[config.mk]
export PLATFORM = asap7
export DESIGN_NAME = reg_wb_ctrl_flat
export DESIGN_NICKNAME = d
export VERILOG_FILES = /design/src/rtl/wb_pkg.sv /design/src/rtl/reg_wb_ctrl_if.sv /design/src/rtl/wb_fifo.sv /design/src/rtl/reg_wb_ctrl.sv /design/src/flat_wrapper.sv
export SDC_FILE = /design/constraint.sdc
export NUM_CORES = 1
export LEC_CHECK = 0
export ABC_AREA = 1
export BUFFER_PORTS_ARGS = -buffer_cell BUFx2_ASAP7_75t_R
export CAP_MARGIN = 5
export CORE_MARGIN = 1
export CORE_UTILIZATION = 50
export CORNER = WC
export CTS_BUF_LIST = BUFx8_ASAP7_75t_R
export DETAILED_ROUTE_END_ITERATION = 16
export GPL_TIMING_DRIVEN = 0
export MAX_ROUTING_LAYER = M5
export PLACE_DENSITY = 0.85
export SYNTH_ARGS = -nofsm -noshare
export SYNTH_HDL_FRONTEND = slang
export SYNTH_SLANG_ARGS = --single-unit
export TNS_END_PERCENT = 5
[constraint.sdc]
# times in ps, capacitances in fF
create_clock -name clk -period 455 [get_ports clk]
set_input_delay 45.5 -clock clk [delete_from_list [all_inputs] [get_ports clk]]
set_output_delay 45.5 -clock clk [all_outputs]
set_load 0.5 [all_outputs]
[src/rtl/wb_pkg.sv]
// Shared defaults and arbiter state type for the register-file writeback controller.
package wb_pkg;
  localparam int unsigned XLEN_DEF   = 32;
  localparam int unsigned REG_AW_DEF = 5;

  typedef enum logic {
    ST_NORMAL    = 1'b0,
    ST_FORCE_MEM = 1'b1
  } wb_state_e;
endpackage

[src/rtl/reg_wb_ctrl_if.sv]
// Writeback source bundle: unbuffered ALU result plus the mem/MDU valid/ready channel.
interface reg_wb_ctrl_if
  import wb_pkg::*;
#(
  parameter int unsigned XLEN   = XLEN_DEF,
  parameter int unsigned REG_AW = REG_AW_DEF
);
  logic              alu_wb_valid;
  logic [REG_AW-1:0] alu_wb_rd;
  logic [XLEN-1:0]   alu_wb_data;
  logic              mem_wb_valid;
  logic              mem_wb_ready;
  logic [REG_AW-1:0] mem_wb_rd;
  logic [XLEN-1:0]   mem_wb_data;

  modport master (
    output alu_wb_valid, alu_wb_rd, alu_wb_data,
    output mem_wb_valid, mem_wb_rd, mem_wb_data,
    input  mem_wb_ready
  );

  modport slave (
    input  alu_wb_valid, alu_wb_rd, alu_wb_data,
    input  mem_wb_valid, mem_wb_rd, mem_wb_data,
    output mem_wb_ready
  );
endinterface

[src/rtl/wb_fifo.sv]
// Small synchronous FIFO buffering mem/MDU writebacks as {rd, data}.
module wb_fifo #(
  parameter int unsigned DEPTH = 2,
  parameter int unsigned WIDTH = 37
) (
  input  logic             clk,
  input  logic             rst,
  input  logic             push,
  input  logic             pop,
  input  logic [WIDTH-1:0] din,
  output logic             full,
  output logic             empty,
  output logic [WIDTH-1:0] head
);
  localparam int unsigned AW = (DEPTH > 1) ? $clog2(DEPTH) : 1;
  localparam int unsigned CW = AW + 1;
  localparam logic [CW-1:0] FULL_CNT = CW'(DEPTH);

  logic [WIDTH-1:0] r_mem [DEPTH];
  logic [AW-1:0]    r_wptr;
  logic [AW-1:0]    r_rptr;
  logic [CW-1:0]    r_count;

  // Pointer and occupancy tracking; reset discards all contents.
  always_ff @(posedge clk) begin
    if (!rst) begin
      r_wptr  <= '0;
      r_rptr  <= '0;
      r_count <= '0;
    end else begin
      if (push) r_wptr <= r_wptr + 1'b1;
      if (pop)  r_rptr <= r_rptr + 1'b1;
      case ({push, pop})
        2'b10:   r_count <= r_count + 1'b1;
        2'b01:   r_count <= r_count - 1'b1;
        default: r_count <= r_count;
      endcase
    end
  end

  // Storage array, written at the tail.
  always_ff @(posedge clk) begin
    if (push) r_mem[r_wptr] <= din;
  end

  assign full  = (r_count == FULL_CNT);
  assign empty = (r_count == '0);
  assign head  = r_mem[r_rptr];
endmodule

[src/rtl/reg_wb_ctrl.sv]
// Register-file write-port controller: ALU-priority arbiter with bounded
// starvation of the buffered mem/MDU source, plus pending-destination scoreboard.
module reg_wb_ctrl
  import wb_pkg::*;
#(
  parameter int unsigned XLEN       = XLEN_DEF,
  parameter int unsigned REG_AW     = REG_AW_DEF,
  parameter int unsigned FIFO_DEPTH = 2,
  parameter int unsigned MAX_DEFER  = 4
) (
  input  logic              clk,
  input  logic              rst,
  reg_wb_ctrl_if.slave      wb,
  input  logic              issue_valid,
  input  logic [REG_AW-1:0] issue_rd,
  input  logic [REG_AW-1:0] rs1,
  input  logic [REG_AW-1:0] rs2,
  output logic              rs1_busy,
  output logic              rs2_busy,
  output logic              stall_req,
  output logic [REG_AW-1:0] Addr3,
  output logic [XLEN-1:0]   wd3,
  output logic              we3
);
  localparam int unsigned NREG  = 2 ** REG_AW;
  localparam int unsigned ENT_W = REG_AW + XLEN;
  localparam int unsigned DW    = (MAX_DEFER > 1) ? $clog2(MAX_DEFER) : 1;
  localparam logic [DW-1:0] DEFER_LIM = DW'(MAX_DEFER - 1);

  logic              w_push;
  logic              w_pop;
  logic              w_full;
  logic              w_empty;
  logic [ENT_W-1:0]  w_head;
  logic [REG_AW-1:0] w_head_rd;
  logic [XLEN-1:0]   w_head_data;

  wb_state_e         r_state;
  wb_state_e         w_state_nxt;
  logic [DW-1:0]     r_defer;
  logic [DW-1:0]     w_defer_nxt;
  logic              w_win;
  logic [REG_AW-1:0] w_win_rd;
  logic [XLEN-1:0]   w_win_data;
  logic [NREG-1:0]   r_busy;
  logic [NREG-1:0]   w_busy_nxt;
  logic              r_we3;
  logic [REG_AW-1:0] r_addr3;
  logic [XLEN-1:0]   r_wd3;

  assign w_push          = wb.mem_wb_valid && !w_full;
  assign wb.mem_wb_ready = !w_full;

  wb_fifo #(
    .DEPTH (FIFO_DEPTH),
    .WIDTH (ENT_W)
  ) u_fifo (
    .clk   (clk),
    .rst   (rst),
    .push  (w_push),
    .pop   (w_pop),
    .din   ({wb.mem_wb_rd, wb.mem_wb_data}),
    .full  (w_full),
    .empty (w_empty),
    .head  (w_head)
  );

  assign w_head_rd   = w_head[ENT_W-1 -: REG_AW];
  assign w_head_data = w_head[XLEN-1:0];

  // Arbitration: pick this cycle's winner and the next FSM/defer state.
  always_comb begin
    w_pop       = 1'b0;
    w_win       = 1'b0;
    w_win_rd    = '0;
    w_win_data  = '0;
    w_state_nxt = r_state;
    w_defer_nxt = r_defer;
    case (r_state)
      ST_NORMAL: begin
        if (wb.alu_wb_valid) begin
          w_win      = 1'b1;
          w_win_rd   = wb.alu_wb_rd;
          w_win_data = wb.alu_wb_data;
          if (!w_empty) begin
            if (r_defer == DEFER_LIM) w_state_nxt = ST_FORCE_MEM;
            else                      w_defer_nxt = r_defer + 1'b1;
          end
        end else if (!w_empty) begin
          w_pop       = 1'b1;
          w_win       = 1'b1;
          w_win_rd    = w_head_rd;
          w_win_data  = w_head_data;
          w_defer_nxt = '0;
        end
      end
      ST_FORCE_MEM: begin
        w_pop       = !w_empty;
        w_win       = !w_empty;
        w_win_rd    = w_head_rd;
        w_win_data  = w_head_data;
        w_defer_nxt = '0;
        w_state_nxt = ST_NORMAL;
      end
      default: w_state_nxt = ST_NORMAL;
    endcase
  end

  // Scoreboard update: clear on FIFO writeback, then set on issue so a same-cycle set wins.
  always_comb begin
    w_busy_nxt = r_busy;
    if (w_pop) w_busy_nxt[w_head_rd] = 1'b0;
    if (issue_valid) w_busy_nxt[issue_rd] = 1'b1;
    w_busy_nxt[0] = 1'b0;
  end

  // Arbiter FSM, scoreboard and registered write port.
  always_ff @(posedge clk) begin
    if (!rst) begin
      r_state <= ST_NORMAL;
      r_defer <= '0;
      r_busy  <= '0;
      r_we3   <= 1'b0;
      r_addr3 <= '0;
      r_wd3   <= '0;
    end else begin
      r_state <= w_state_nxt;
      r_defer <= w_defer_nxt;
      r_busy  <= w_busy_nxt;
      r_we3   <= w_win && (w_win_rd != '0);
      if (w_win && (w_win_rd != '0)) begin
        r_addr3 <= w_win_rd;
        r_wd3   <= w_win_data;
      end
    end
  end

  assign stall_req = (r_state == ST_FORCE_MEM);
  assign rs1_busy  = r_busy[rs1];
  assign rs2_busy  = r_busy[rs2];
  assign we3       = r_we3;
  assign Addr3     = r_addr3;
  assign wd3       = r_wd3;
endmodule

[src/flat_wrapper.sv]
// flat-port wrapper written by rule: the top's interface ports become plain ports
module reg_wb_ctrl_flat import wb_pkg::*;
#(
  parameter int unsigned XLEN       = XLEN_DEF,
  parameter int unsigned REG_AW     = REG_AW_DEF,
  parameter int unsigned FIFO_DEPTH = 2,
  parameter int unsigned MAX_DEFER  = 4
)
  (clk, rst, issue_valid, issue_rd, rs1, rs2, rs1_busy, rs2_busy, stall_req, Addr3, wd3, we3, wb_alu_wb_valid, wb_alu_wb_rd, wb_alu_wb_data, wb_mem_wb_valid, wb_mem_wb_rd, wb_mem_wb_data, wb_mem_wb_ready);
  reg_wb_ctrl_if #(.XLEN(XLEN), .REG_AW(REG_AW)) wb_i ();
  input  logic clk;
  input  logic rst;
  input  logic issue_valid;
  input  logic [REG_AW-1:0] issue_rd;
  input  logic [REG_AW-1:0] rs1;
  input  logic [REG_AW-1:0] rs2;
  output logic rs1_busy;
  output logic rs2_busy;
  output logic stall_req;
  output logic [REG_AW-1:0] Addr3;
  output logic [XLEN-1:0] wd3;
  output logic we3;
  input wire logic [$bits(wb_i.alu_wb_valid)-1:0] wb_alu_wb_valid;
  input wire logic [$bits(wb_i.alu_wb_rd)-1:0] wb_alu_wb_rd;
  input wire logic [$bits(wb_i.alu_wb_data)-1:0] wb_alu_wb_data;
  input wire logic [$bits(wb_i.mem_wb_valid)-1:0] wb_mem_wb_valid;
  input wire logic [$bits(wb_i.mem_wb_rd)-1:0] wb_mem_wb_rd;
  input wire logic [$bits(wb_i.mem_wb_data)-1:0] wb_mem_wb_data;
  output wire logic [$bits(wb_i.mem_wb_ready)-1:0] wb_mem_wb_ready;
  assign wb_i.alu_wb_valid = wb_alu_wb_valid;
  assign wb_i.alu_wb_rd = wb_alu_wb_rd;
  assign wb_i.alu_wb_data = wb_alu_wb_data;
  assign wb_i.mem_wb_valid = wb_mem_wb_valid;
  assign wb_i.mem_wb_rd = wb_mem_wb_rd;
  assign wb_i.mem_wb_data = wb_mem_wb_data;
  assign wb_mem_wb_ready = wb_i.mem_wb_ready;
  reg_wb_ctrl #(.XLEN(XLEN), .REG_AW(REG_AW), .FIFO_DEPTH(FIFO_DEPTH), .MAX_DEFER(MAX_DEFER)) u_core (.clk(clk), .rst(rst), .wb(wb_i), .issue_valid(issue_valid), .issue_rd(issue_rd), .rs1(rs1), .rs2(rs2), .rs1_busy(rs1_busy), .rs2_busy(rs2_busy), .stall_req(stall_req), .Addr3(Addr3), .wd3(wd3), .we3(we3));
endmodule
# ---- Yosys cells after proc, flatten, opt, wreduce, memory -nomap -nowiden
# Memory sizes are Yosys's and may differ from the RTL's. A register that Yosys moved wholly into a read port is not among the register bits.
# Index checks and enable logic that the tools add are counted.
dict set report classes {
  bitwise_logic 4
  muxes 35
  addsub 5
  n_eq_ne 6
  reduce_logical 10
  n_lt_le_gt_ge 6
}
# cell n
set op_table {}
lappend op_table {{$mux W32} 4}
lappend op_table {{$pmux W32 S2} 1}
lappend op_table {{$and A32 B32 Y32} 1}
lappend op_table {{$not A32 Y32} 1}
lappend op_table {{$or A32 B32 Y32} 1}
lappend op_table {{$lt A5 B6 Y1 const B} 4}
lappend op_table {{$mux W1} 14}
lappend op_table {{$bmux W1 S5} 2}
lappend op_table {{$demux W1 S5} 2}
lappend op_table {{$ge A5 B1 Y1 const B} 2}
lappend op_table {{$mux W5} 2}
lappend op_table {{$pmux W5 S2} 1}
lappend op_table {{$mux W2} 4}
lappend op_table {{$pmux W2 S2} 2}
lappend op_table {{$eq A2 B2 Y1 const B} 3}
lappend op_table {{$pmux W1 S2} 3}
lappend op_table {{$reduce_bool A5 Y1} 1}
lappend op_table {{$add A2 B1 Y2 const B} 2}
lappend op_table {{$logic_and A1 B1 Y1} 4}
lappend op_table {{$ne A3 B3 Y1 const B} 1}
lappend op_table {{$add A1 B1 Y1 const B} 2}
lappend op_table {{$eq A2 B1 Y1 const B} 1}
lappend op_table {{$logic_not A1 Y1} 2}
lappend op_table {{$logic_not A2 Y1} 1}
lappend op_table {{other kinds (5)} 5}
dict set report totals {
  out_inout_bits 42
  register_bits 77
  inputBits 94
  ramBits 74
  memories 1
}
# name words width rd rd_clocked_by_memory_dff write_ports line
set memory_table {}
lappend memory_table {u_core.u_fifo.r_mem 2 37 1 1 1 wb_fifo.sv:19} ;# logic [WIDTH-1:0] r_mem [DEPTH];

# ---- Longest topological paths before layout
# Gate-level depths: netlist of the first run.
dict set report logic_depth {
  word_depth 9
  ltp_mapped 11
  mapped_depth_nobuf 9
}

# ---- Modules after synthesis
# From an unflattened synthesis of the first run, not the netlist that was laid out.
dict set report unflattened {
  hier_cells 967
  area_unflattened_um2 120.037
}
# module cells_per_inst n_inst area_each_um2 seq_area_each_um2
set modules_own_cells {}
lappend modules_own_cells {reg_wb_ctrl 580 1 70.611 20.995}
lappend modules_own_cells {wb_fifo 387 1 49.426 23.036}

# ---- Worst setup path after synthesis of the first run
# Ideal clock, no wire load.
dict set report synth_path {
  path_kind {reg-to-reg}
  startpoint {register u_core.u_fifo.r_count[0]}
  endpoint {register u_core.r_addr3[0] (netlist: u_core.Addr3[0])}
  path_buffers 1
  required_ps 425.0
  synth_period_minus_slack_ps 472.6
  arrival_ps 442.6
  setup_slack_ps -17.6
  path_stages_with_launch 10
  cell_sequence {DFFHQNx1 NAND3x2 NOR2x2 INVx2 OA21x2 INVx1 AOI21x1 BUFx6f NOR2x1 NOR2x2}
}
dict set report synth_via {
  elab_chain_cells 6
}
# item line
set synth_rtl {}
lappend synth_rtl {{start, declared} wb_fifo.sv:22} ;# logic [CW-1:0] r_count;
lappend synth_rtl {{start signal, assigned} wb_fifo.sv:34} ;# 2'b10: r_count <= r_count + 1'b1;
lappend synth_rtl {{start signal, assigned} wb_fifo.sv:35} ;# 2'b01: r_count <= r_count - 1'b1;
lappend synth_rtl {{start signal, assigned} wb_fifo.sv:36} ;# default: r_count <= r_count;
lappend synth_rtl {{$logic_not A2 Y1 (*)} wb_fifo.sv:47} ;# assign empty = (r_count == '0);
lappend synth_rtl {{$mux W5} reg_wb_ctrl.sv:89} ;# end else if (!w_empty) begin
lappend synth_rtl {{$mux W5} reg_wb_ctrl.sv:81} ;# if (wb.alu_wb_valid) begin
lappend synth_rtl {{$pmux W5 S2} reg_wb_ctrl.sv:79} ;# case (r_state)
lappend synth_rtl {{$reduce_bool A5 Y1} reg_wb_ctrl.sv:131} ;# if (w_win && (w_win_rd != '0)) begin
lappend synth_rtl {{$logic_and A1 B1 Y1} reg_wb_ctrl.sv:131}
lappend synth_rtl {{end signal, assigned} reg_wb_ctrl.sv:132} ;# r_addr3 <= w_win_rd;
lappend synth_rtl {{end, declared} reg_wb_ctrl.sv:48} ;# logic [REG_AW-1:0] r_addr3;
# Mark *: on every way between the ends. The rest lies on a longest branch, timed or not.
# A chain may end at the register's enable or synchronous reset.

==> results.py, run 1 <==
metrics = {
    "sta": {
        "slew_headroom_pct": 63.1,
        "transition_at_the_pin_with_the_smallest_max_transition_slack_ps": 118,
        "finalWorstSetupSlack_ps": 4.79,
        "finalSetupViolCount": 0,
        "final_min_period_over_clock_period_pct": 98.9,
        "worst_clock_skew_ps": 8.09,
        "timing.hold.ws_ps": 10.3,
        "drv_slew": 0,
        "grt_setup_unrepaired": "yes",
        "upper_clock_frequency_limit_ghz": 2.22,
        "timing.final.crit_period_ps": 450,
        "timing_hold_violations_final": 0,
    },
    "critical_path": {
        "timing.critical_path.mode_cell": "BUFx6f_ASAP7_75t_R",
        "cp.arrival_ps": 520,
        "path_delay_family": "buffers and inverters",
        "cp_slowest_stage_delay_ps": 110,
        "buffers_and_inverters_on_the_worst_path": 4,
        "timing.critical_path.required_ps": 524,
        "critPathCaptureType": "flip-flop",
        "timing.critical_path.slowest_stage_cell": "DFFHQNx1_ASAP7_75t_R",
        "worstPathMaxFanout": 6,
        "cp-start-kind": "flip-flop",
        "worst-setup-path-type": "flip-flop to flip-flop",
        "cell_by_cell_trace_of_the_critical_path": "BUFx6f > NAND2x2 > AOI21x1 > NOR2x1 > BUFx3 > NOR3x1 > AOI21x1 > BUFx6f > BUFx6f > OAI21x1 > NOR2x1",
    },
    "pwr": {
        "internal_power_uw": 691,
        "clock_power_share_pct": 24.8,
        "power.ir.vdd_worst_uv": 2790,
        "p_per_area_nw_per_um2": 7290,
        "static-leakage-power_uw": 1.65,
        "switching_share_pct": 34.7,
        "sequentialPowerShare_pct": 39.8,
        "power.share.combinational_pct": 35.3,
        "switching_power_uw": 368,
    },
    "synth": {
        "synth.distinct_cells": 29,
        "synthXorXnorAreaFrac_pct": 0.402,
        "avgSynthCellArea_sq_um": 0.121,
        "synth-simple-area-share_pct": 23.4,
        "synth.top_cells.by_area": "DFFHQNx1_ASAP7_75t_R, AO21x1_ASAP7_75t_R, NAND2x1_ASAP7_75t_R",
        "most_area_hungry_cell_type_in_the_yosys_netlist": "DFFHQNx1_ASAP7_75t_R",
        "yosys_warnings": 1,
        "synthesized_area_sq_um": 120,
        "yosysTopAreaCellShare_pct": 36.8,
        "syn-instance-count": 988,
        "synth.ff_latch_count": 151,
        "synth-adder-area-share_pct": 0,
        "combinational_family_with_the_most_area_after_synthesis": "compound AO/OA/AOI/OAI gates",
        "synth-compound-area-share_pct": 31.1,
        "mappedNetlistNets": 1082,
        "synth-seq-area-share_pct": 36.8,
    },
    "grt": {
        "grt_use_m3_pct": 22.6,
        "grt_first_pass_wirelength_microns": 4230,
        "m4_global_route_usage_pct": 2.56,
        "largest_net_degree_at_the_start_of_global_routing": 18,
        "top_usage_layer": "M2",
        "globalRouteTotalUtil_pct": 14.1,
        "grt_use_m2_pct": 24.3,
        "vias_in_the_first_global_route": 8541,
        "globalRoute.totalOverflow": 0,
    },
    "floorplanning": {
        "core_region_area_sq_um": 238,
        "die_y_microns": 17.5,
        "rows": 57,
        "die-width_microns": 17.5,
        "initial_core_util_pct": 50.4,
        "area_of_the_die_sq_um": 305,
        "boundaryPins": 136,
    },
    "layout": {
        "multi_input_comb_area_sq_um": 66.3,
        "fill_cells": 1115,
        "mostFrequentLayoutCells": "BUFx2_ASAP7_75t_R, DFFHQNx1_ASAP7_75t_R, AO21x1_ASAP7_75t_R",
        "most_frequent_standard_cell_in_the_layout_excluding_fill_and_tap_cells": "BUFx2_ASAP7_75t_R",
        "syn2layout_area_growth_pct": 21.6,
        "drive_above_1_share_pct": 36.1,
        "final-seq-area_sq_um": 44.0,
        "num-nets-final": 1290,
        "antenna-diode-count": 0,
    },
    "worst_hold_path": {
        "worst_hold_path_type": "input port to flip-flop",
    },
    "detailed_routing": {
        "routed_wirelength_normalized_by_instance_count_microns": 2.09,
        "drc": 0,
        "drtIter0Drc": 182,
        "vias": 9255,
        "final_antenna_net_count": 0,
        "detail_route.wirelength_microns": 2760,
        "drtPass1Iterations": 4,
        "post_drt_via_cell_ratio": 7.00,
    },
    "clock_tree": {
        "tritoncts": "done",
        "insertion_delay_to_the_later_sink_of_the_worst_skew_pair_ps": 94,
        "cts-htree-levels": 4,
        "clkTransAtPathRegs_ps": 28,
        "clock_tree.buffer_depth": 2,
        "cts-buffers-inserted": 17,
        "clock_sink_count": 151,
        "cts_root_buf": "BUFx8_ASAP7_75t_R",
    },
    "placed_design": {
        "pre_cts_setup_slack_ps": -72.2,
        "gp_congestion": 0.635,
        "io_buffers": 133,
        "dp_hpwl_microns": 2030,
    },
    "run": {
        "drv_cap": 0,
    },
    "run_status": {
        "status": "complete, no violations",
    },
}
[timing repair]
| action | in CTS | in global routing |
|---|---|---|
| setup buffers | 15 | 10 |
| hold buffers | 29 | 0 |
| setup endpoints to repair | 66 | 59 |
| cloned | 0 | 2 |
| pin swaps | 5 | 11 |
| hold endpoints to repair | 58 | 0 |
| resized for setup | 15 | 29 |
[cell families after synthesis]
logic type,Yosys count
AO/OA/AOI/OAI,359
AND/OR/NAND/NOR,302
flip-flops,151
buffers and inverters,173
XOR/XNOR,3
[registers in the layout (all words and copies together) (netlist names), named ones only]
register	cells
u_core.u_fifo.r_rptr	1
u_core.wd3	32
u_core.r_defer	2
u_core.stall_req	1
u_core.Addr3	5
u_core.u_fifo.r_count	2
u_core.u_fifo.r_wptr	1
u_core.r_busy	31
u_core.u_fifo.r_mem	74
u_core.we3	1
[area by class of cell]
type	count	share of cell area (%)
Buffer	62	4.03
Clock buffer	17	2.04
Clock inverter	15	2.57
Inverter	111	3.37
Multi-Input combinational cell	664	45.6
Sequential cell	151	30.3
Tap cell	114	2.28
Timing Repair Buffer	189	9.86
[path summary, 6_finish.rpt]
check	start	endpoint	slack, ps	cells past startpoint
worst max-delay path	flip-flop	u_core.wd3[14]	5	11
worst min-delay path	wb_mem_wb_valid	u_core.u_fifo.r_count[1]	10	4
worst max register to register	flip-flop	u_core.wd3[14]	5	11
worst min register to register	u_core.u_fifo.r_mem[1][36]	u_core.u_fifo.r_mem[1][36]	83	1
[through the flow]
stage	TNS, ps	cells	util [%]	power (uW)	area, sq um
after global routing	-128	1323	61.2	1090	146
final	0	1323	61.2	1060	146
after CTS	-35.7	1311	60.2	1030	143
after global placement	-2660	1235	55.8	764	133
after detailed placement	-2875	1235	55.8	768	133
after floorplan	-389	988	-	699	120
[cell usage after synthesis]
cell type / n
AO32x1_ASAP7_75t_R: 1
AOI22x1_ASAP7_75t_R: 1
BUFx6f_ASAP7_75t_R: 5
NOR2x1_ASAP7_75t_R: 96
OAI22x1_ASAP7_75t_R: 9
AND3x1_ASAP7_75t_R: 29
NAND3x2_ASAP7_75t_R: 1
OAI21x1_ASAP7_75t_R: 62
INVx1_ASAP7_75t_R: 109
NAND2x1_ASAP7_75t_R: 126
DFFHQNx1_ASAP7_75t_R: 151
AO221x1_ASAP7_75t_R: 1
NOR3x1_ASAP7_75t_R: 1
OA211x2_ASAP7_75t_R: 10
OR3x1_ASAP7_75t_R: 1
BUFx2_ASAP7_75t_R: 48
BUFx3_ASAP7_75t_R: 6
XOR2x2_ASAP7_75t_R: 3
NOR2x2_ASAP7_75t_R: 18
INVx2_ASAP7_75t_R: 2
BUFx4f_ASAP7_75t_R: 3
AND4x1_ASAP7_75t_R: 1
AOI21x1_ASAP7_75t_R: 62
AND2x2_ASAP7_75t_R: 22
NAND3x1_ASAP7_75t_R: 3
NAND2x2_ASAP7_75t_R: 1
OR2x2_ASAP7_75t_R: 3
AO21x1_ASAP7_75t_R: 131
OA21x2_ASAP7_75t_R: 82
[routing by layer]
| metal | wire, microns | vias to the layer above |
|---|---|---|
| M3 | 1390 | 576 |
| M5 | 103 | 0 |
| M1 | - | 3637 |
| M7 | 0 | - |
| M4 | 244 | 105 |
| M6 | 0 | 0 |
| M2 | 1030 | 4937 |
[worst min-delay path: stages]
cell and delay [ps]:
BUFx2_ASAP7_75t_R 25, AND3x1_ASAP7_75t_R 27, INVx1_ASAP7_75t_R 15, AOI21x1_ASAP7_75t_R 13
[power groups by stage]
stage	combinational (uW)	clock, uW	sequential, uW
after global placement	332	0	432
final	375	263	422
after detailed placement	335	0	433
after floorplan	270	0	430
after CTS	350	263	422
after global routing	391	273	425
(Power assumes the default switching activity.)
==> inputs of run 2 (changes only) <==
--- a/config.mk
+++ b/config.mk
@@ -11,7 +11,7 @@
 export CORE_MARGIN = 1
 export CORE_UTILIZATION = 50
 export CORNER = WC
-export CTS_BUF_LIST = BUFx8_ASAP7_75t_R
+export CTS_BUF_LIST = BUFx16f_ASAP7_75t_R
 export DETAILED_ROUTE_END_ITERATION = 16
 export GPL_TIMING_DRIVEN = 0
 export MAX_ROUTING_LAYER = M5
==> run 2 against run 1 <==
The flow now finishes with violations (negative setup slack). Non-clock buffer count is 15 lower. Utilization grew 0.59 points. Design area up 0.96%. Power grew 14%. Die area did not move. Worst hold slack lost 8.1 ps. Critical path type unchanged. Largest power group unchanged.
==> results.py, run 2 (synthesized netlist as in run 1, its figures left out) <==
metrics = {
    "detailed_routing": {
        "drtIter0Drc": 136,
        "final_antenna_net_count": 0,
        "routed_wirelength_normalized_by_instance_count_microns": 2.14,
        "drtPass1Iterations": 3,
        "vias": 9238,
        "post_drt_via_cell_ratio": 7.06,
        "detail_route.wirelength_microns": 2790,
        "drc": 0,
    },
    "placed_design": {
        "gp_congestion": 0.635,
        "dp_hpwl_microns": 2030,
        "io_buffers": 133,
    },
    "floorplanning": {
        "die_y_microns": 17.5,
        "initial_core_util_pct": 50.4,
        "area_of_the_die_sq_um": 305,
        "core_region_area_sq_um": 238,
        "die-width_microns": 17.5,
        "boundaryPins": 136,
        "rows": 57,
    },
    "sta": {
        "timing.hold.ws_ps": 2.19,
        "finalWorstSetupSlack_ps": -15.6,
        "grt_setup_unrepaired": "yes",
        "final_min_period_over_clock_period_pct": 103,
        "timing_hold_violations_final": 0,
        "upper_clock_frequency_limit_ghz": 2.12,
        "timing.final.crit_period_ps": 471,
        "drv_slew": 0,
        "slew_headroom_pct": 63.0,
        "finalSetupViolCount": 34,
        "worst_clock_skew_ps": 7.69,
        "transition_at_the_pin_with_the_smallest_max_transition_slack_ps": 118,
    },
    "pwr": {
        "static-leakage-power_uw": 1.69,
        "switching_power_uw": 385,
        "sequentialPowerShare_pct": 35.3,
        "power.share.combinational_pct": 30.2,
        "p_per_area_nw_per_um2": 8200,
        "total_power_uw": 1200,
        "power.ir.vdd_worst_uv": 4190,
        "clock_power_share_pct": 34.5,
        "internal_power_uw": 818,
        "switching_share_pct": 31.9,
    },
    "critical_path": {
        "cp.arrival_ps": 529,
        "worstPathMaxFanout": 7,
        "cp-start-kind": "flip-flop",
        "worst-setup-path-type": "flip-flop to flip-flop",
        "timing.critical_path.required_ps": 513,
        "critPathCaptureType": "flip-flop",
        "worst_r2r_path_depth": 11,
    },
    "run_status": {
        "violated_checks": "negative setup slack",
        "status": "finished, violations left",
    },
    "clock_tree": {
        "clock_tree.buffer_depth": 2,
        "cts-buffers-inserted": 17,
        "cts_root_buf": "BUFx16f_ASAP7_75t_R",
        "clock_sink_count": 151,
        "insertion_delay_to_the_later_sink_of_the_worst_skew_pair_ps": 84,
        "tritoncts": "done",
        "cts-htree-levels": 4,
        "clkTransAtPathRegs_ps": 19,
    },
    "grt": {
        "vias_in_the_first_global_route": 8632,
        "globalRoute.totalOverflow": 0,
        "globalRouteTotalUtil_pct": 14.6,
        "largest_net_degree_at_the_start_of_global_routing": 18,
        "grt_first_pass_wirelength_microns": 4330,
    },
    "layout": {
        "antenna-diode-count": 0,
        "num-nets-final": 1275,
        "drive_above_1_share_pct": 34.9,
        "top_register": "u_core.u_fifo.r_mem",
        "largest_reg_flops": 74,
        "syn2layout_area_growth_pct": 22.7,
        "mostFrequentLayoutCells": "BUFx2_ASAP7_75t_R, DFFHQNx1_ASAP7_75t_R, AO21x1_ASAP7_75t_R",
        "most_frequent_standard_cell_in_the_layout_excluding_fill_and_tap_cells": "BUFx2_ASAP7_75t_R",
    },
    "worst_hold_path": {
        "worst_hold_path_type": "input port to flip-flop",
        "hold_depth": 2,
    },
    "run": {
        "drv_cap": 0,
    },
}
## run 2: changes by cell type in the layout (fill, tap and decap cells not counted), sizes merged
| cell | delta |
|---|---|
| BUF | -12 |
| INV | -3 |
## run 2: worst paths after layout
kind	startpoint	slack [ps]	endpoint
max	flip-flop	-16	u_core.wd3[7]
min	wb_mem_wb_rd[1]	2	u_core.u_fifo.r_mem[1][33]
max reg2reg	flip-flop	-16	u_core.wd3[7]
min reg2reg	u_core.u_fifo.r_mem[1][36]	85	u_core.u_fifo.r_mem[1][36]
## run 2: power groups by stage
stage                     sequential (uW)  clock [uW]  combinational, uW
final                                 425         415                364
after global routing                  427         427                381
after CTS                             425         416                355
after detailed placement              433           0                335
after global placement                432           0                332
after floorplan                       430           0                270
## run 2: through the flow
step	setup TNS, ps	cell area [sq um]	util, %	std cells	setup WS [ps]
floorplan	-389	120	-	988	-16.5
global placement	-2660	133	55.8	1235	-68.8
detailed placement	-2875	133	55.8	1235	-72.2
CTS	-0.481	146	61.5	1305	-0.402
global route	-766	147	61.8	1308	-26.4
finish	-343	147	61.8	1308	-15.6
## run 2: cell type report
class / instances / area [sq um]
Sequential cell: 151 / 44.0
Tap cell: 114 / 3.32
Clock inverter: 12 / 3.48
Fill cell: 1072 / 90.7
Timing Repair Buffer: 174 / 13.0
Inverter: 111 / 4.90
Multi-Input combinational cell: 664 / 66.1
Clock buffer: 20 / 6.42
Buffer: 62 / 5.63
## run 2: per-layer routing
layer / part of all wire (%) / GRT usage (%) / wire length, microns / up-vias
M1: - / - / - / 3607
M2: 35 / 24.7 / 986 / 4899
M3: 51 / 23.8 / 1410 / 619
M4: 10 / 2.40 / 279 / 113
M5: 4.1 / 3.60 / 115 / 0
M6: 0 / - / 0 / 0
M7: 0 / - / 0 / -
## run 2: critical path, stage by stage (launching register included)
cell and delay [ps]:
DFFHQNx1_ASAP7_75t_R 109, BUFx6f_ASAP7_75t_R 51, NAND2x2_ASAP7_75t_R 22, AOI21x1_ASAP7_75t_R 23, NOR2x1_ASAP7_75t_R 28, BUFx3_ASAP7_75t_R 35
NOR3x1_ASAP7_75t_R 19, AOI21x1_ASAP7_75t_R 36, BUFx6f_ASAP7_75t_R 44, BUFx6f_ASAP7_75t_R 34, NOR2x1_ASAP7_75t_R 23, NOR2x2_ASAP7_75t_R 18
## run 2: timing repair
item | CTS | global route
cloned | 2 | 1
pin swaps | 6 | 5
endpoints found under the setup margin | 68 | 64
hold buffers | 19 | 1
hold endpoints to repair | 34 | 1
resized for setup | 18 | 12
setup buffers | 17 | 2
==> inputs of run 3 (changes only) <==
--- a/config.mk
+++ b/config.mk
@@ -7,7 +7,6 @@
 export LEC_CHECK = 0
 export ABC_AREA = 1
 export BUFFER_PORTS_ARGS = -buffer_cell BUFx2_ASAP7_75t_R
-export CAP_MARGIN = 5
 export CORE_MARGIN = 1
 export CORE_UTILIZATION = 50
 export CORNER = WC
@@ -15,7 +14,7 @@
 export DETAILED_ROUTE_END_ITERATION = 16
 export GPL_TIMING_DRIVEN = 0
 export MAX_ROUTING_LAYER = M5
-export PLACE_DENSITY = 0.85
+export PLACE_DENSITY = 0.81
 export SYNTH_ARGS = -nofsm -noshare
 export SYNTH_HDL_FRONTEND = slang
 export SYNTH_SLANG_ARGS = --single-unit
==> run 3 against run 2 <==
The flow now finishes without violations. Worst hold slack gained 1.2 ps. Fmax grew 4.2%. Power shrank 2.0%. Final cell count is essentially flat. First-iteration DRC count grew 20%. Clock power shrank 3%. Design area shrank 0.37%. Combinational power shrank 2%. Utilization shrank 0.23 points. Global-route usage shrank 0.44 points. Sequential cell count is the same. Die area is the same. Critical endpoint is now u_core.wd3[24].
==> results.py, run 3 (synthesized netlist as in run 1, its figures left out) <==
metrics = {
    "layout": {
        "antenna-diode-count": 0,
        "syn2layout_area_growth_pct": 22.3,
        "largest_reg_flops": 74,
        "multi_input_comb_area_sq_um": 65.8,
        "drive_above_1_share_pct": 34.5,
        "fill_cells": 1202,
        "final-seq-area_sq_um": 44.0,
        "num-nets-final": 1274,
        "most_frequent_standard_cell_in_the_layout_excluding_fill_and_tap_cells": "BUFx2_ASAP7_75t_R",
        "mostFrequentLayoutCells": "BUFx2_ASAP7_75t_R, DFFHQNx1_ASAP7_75t_R, AO21x1_ASAP7_75t_R",
        "top_register": "u_core.u_fifo.r_mem",
    },
    "detailed_routing": {
        "drtPass1Iterations": 4,
        "detail_route.wirelength_microns": 2710,
        "post_drt_via_cell_ratio": 6.89,
        "drtIter0Drc": 163,
        "vias": 9011,
        "final_antenna_net_count": 0,
        "drc": 0,
        "routed_wirelength_normalized_by_instance_count_microns": 2.07,
    },
    "grt": {
        "vias_in_the_first_global_route": 8507,
        "largest_net_degree_at_the_start_of_global_routing": 20,
        "grt_first_pass_wirelength_microns": 4240,
        "globalRouteTotalUtil_pct": 14.2,
        "globalRoute.totalOverflow": 0,
    },
    "pwr": {
        "total_power_uw": 1180,
        "sequentialPowerShare_pct": 35.8,
        "static-leakage-power_uw": 1.68,
        "internal_power_uw": 787,
        "clock_power_share_pct": 34.1,
        "power.share.combinational_pct": 30.0,
        "power.ir.vdd_worst_uv": 4460,
        "switching_power_uw": 392,
        "p_per_area_nw_per_um2": 8070,
        "switching_share_pct": 33.2,
    },
    "sta": {
        "timing.final.crit_period_ps": 452,
        "slew_headroom_pct": 63.0,
        "worst_clock_skew_ps": 9.00,
        "timing_hold_violations_final": 0,
        "grt_setup_unrepaired": "yes",
        "final_min_period_over_clock_period_pct": 99.3,
        "drv_slew": 0,
        "timing.hold.ws_ps": 3.36,
        "upper_clock_frequency_limit_ghz": 2.21,
        "finalSetupViolCount": 0,
        "transition_at_the_pin_with_the_smallest_max_transition_slack_ps": 118,
    },
    "critical_path": {
        "worstPathMaxFanout": 6,
        "timing.critical_path.required_ps": 515,
        "critPathCaptureType": "flip-flop",
        "cp-start-kind": "flip-flop",
        "worst-setup-path-type": "flip-flop to flip-flop",
        "cp.arrival_ps": 512,
    },
    "clock_tree": {
        "clkTransAtPathRegs_ps": 20,
        "cts_root_buf": "BUFx16f_ASAP7_75t_R",
        "cts-buffers-inserted": 17,
        "clock_tree.buffer_depth": 2,
        "clock_sink_count": 151,
        "insertion_delay_to_the_later_sink_of_the_worst_skew_pair_ps": 86,
        "tritoncts": "done",
        "cts-htree-levels": 4,
    },
    "worst_hold_path": {
        "worst_hold_path_type": "input port to flip-flop",
    },
    "floorplanning": {
        "rows": 57,
        "initial_core_util_pct": 50.4,
        "boundaryPins": 136,
        "area_of_the_die_sq_um": 305,
        "die-width_microns": 17.5,
        "core_region_area_sq_um": 238,
        "die_y_microns": 17.5,
    },
    "run_status": {
        "status": "complete, no violations",
    },
    "placed_design": {
        "gp_congestion": 0.630,
        "dp_hpwl_microns": 2040,
        "io_buffers": 133,
    },
    "run": {
        "drv_cap": 0,
    },
}
[run 3: cell types whose count changed in the layout (fill, tap and decap cells not counted), sizes merged]
cell,delta
BUF,-4
CKINVDC,+2
INV,+1
[run 3: power groups by stage]
stage,Sequential [uW],Clock [uW],Combinational [uW]
final,423,403,355
after global routing,426,414,372
after CTS,424,403,351
after detailed placement,433,0,336
after global placement,432,0,333
after floorplan,430,0,270
[run 3: metrics by stage]
step	cell area, sq um	std cells	utilization [%]	setup TNS (ps)	worst slack (ps)
after floorplan	120	988	-	-389	-16.5
after global placement	133	1235	55.8	-2556	-65.0
after detailed placement	133	1235	55.8	-2665	-63.2
after CTS	146	1301	61.2	-26.3	-3.24
after global routing	146	1307	61.6	-144	-10.3
final	146	1307	61.6	0	3.32
[run 3: timing repair]
action	CTS	global route
gates cloned	2	0
resized for setup	13	9
setup endpoints to repair	67	57
setup buffers	10	4
endpoints found under the hold margin	41	3
hold buffers	22	2
pin swaps	2	4
[run 3: area by class of cell]
class | instances | share of cell area, %
repair buffers | 173 | 8.79
well taps | 114 | 2.27
inverters | 111 | 3.34
multi-input cells | 664 | 45.0
plain buffers | 62 | 3.78
flip-flops and latches | 151 | 30.1
clock inverters | 15 | 3.05
clock buffers | 17 | 3.72
[run 3: per-layer routing]
metal	track usage, %	up-vias	wire length (microns)	share of wire, %
M1	-	3605	-	-
M5	3.52	0	106	3.9
M2	24.9	4780	1020	38
M3	22.1	523	1330	49
M7	-	-	0	0
M6	-	0	0	0
M4	2.65	103	253	9.3
[run 3: worst max-delay path, stage by stage, from the launching register on]
cell and delay [ps]:
DFFHQNx1_ASAP7_75t_R 88, BUFx3_ASAP7_75t_R 42, NAND3x2_ASAP7_75t_R 42, NOR2x2_ASAP7_75t_R 32, INVx2_ASAP7_75t_R 23, OA21x2_ASAP7_75t_R 39
INVx1_ASAP7_75t_R 16, AOI21x1_ASAP7_75t_R 22, BUFx6f_ASAP7_75t_R 37, BUFx3_ASAP7_75t_R 41, OAI21x1_ASAP7_75t_R 24, NOR2x2_ASAP7_75t_R 17
[run 3: path summary, 6_finish.rpt]
check,from,end,slack [ps],depth (start not counted)
setup / recovery,u_core.u_fifo.r_count[1],u_core.wd3[24],3,11
hold / removal,wb_mem_wb_data[27],u_core.u_fifo.r_mem[0][27],3,2
setup reg to reg,u_core.u_fifo.r_count[1],u_core.wd3[24],3,11
hold reg to reg,u_core.u_fifo.r_mem[1][36],u_core.u_fifo.r_mem[1][36],80,1
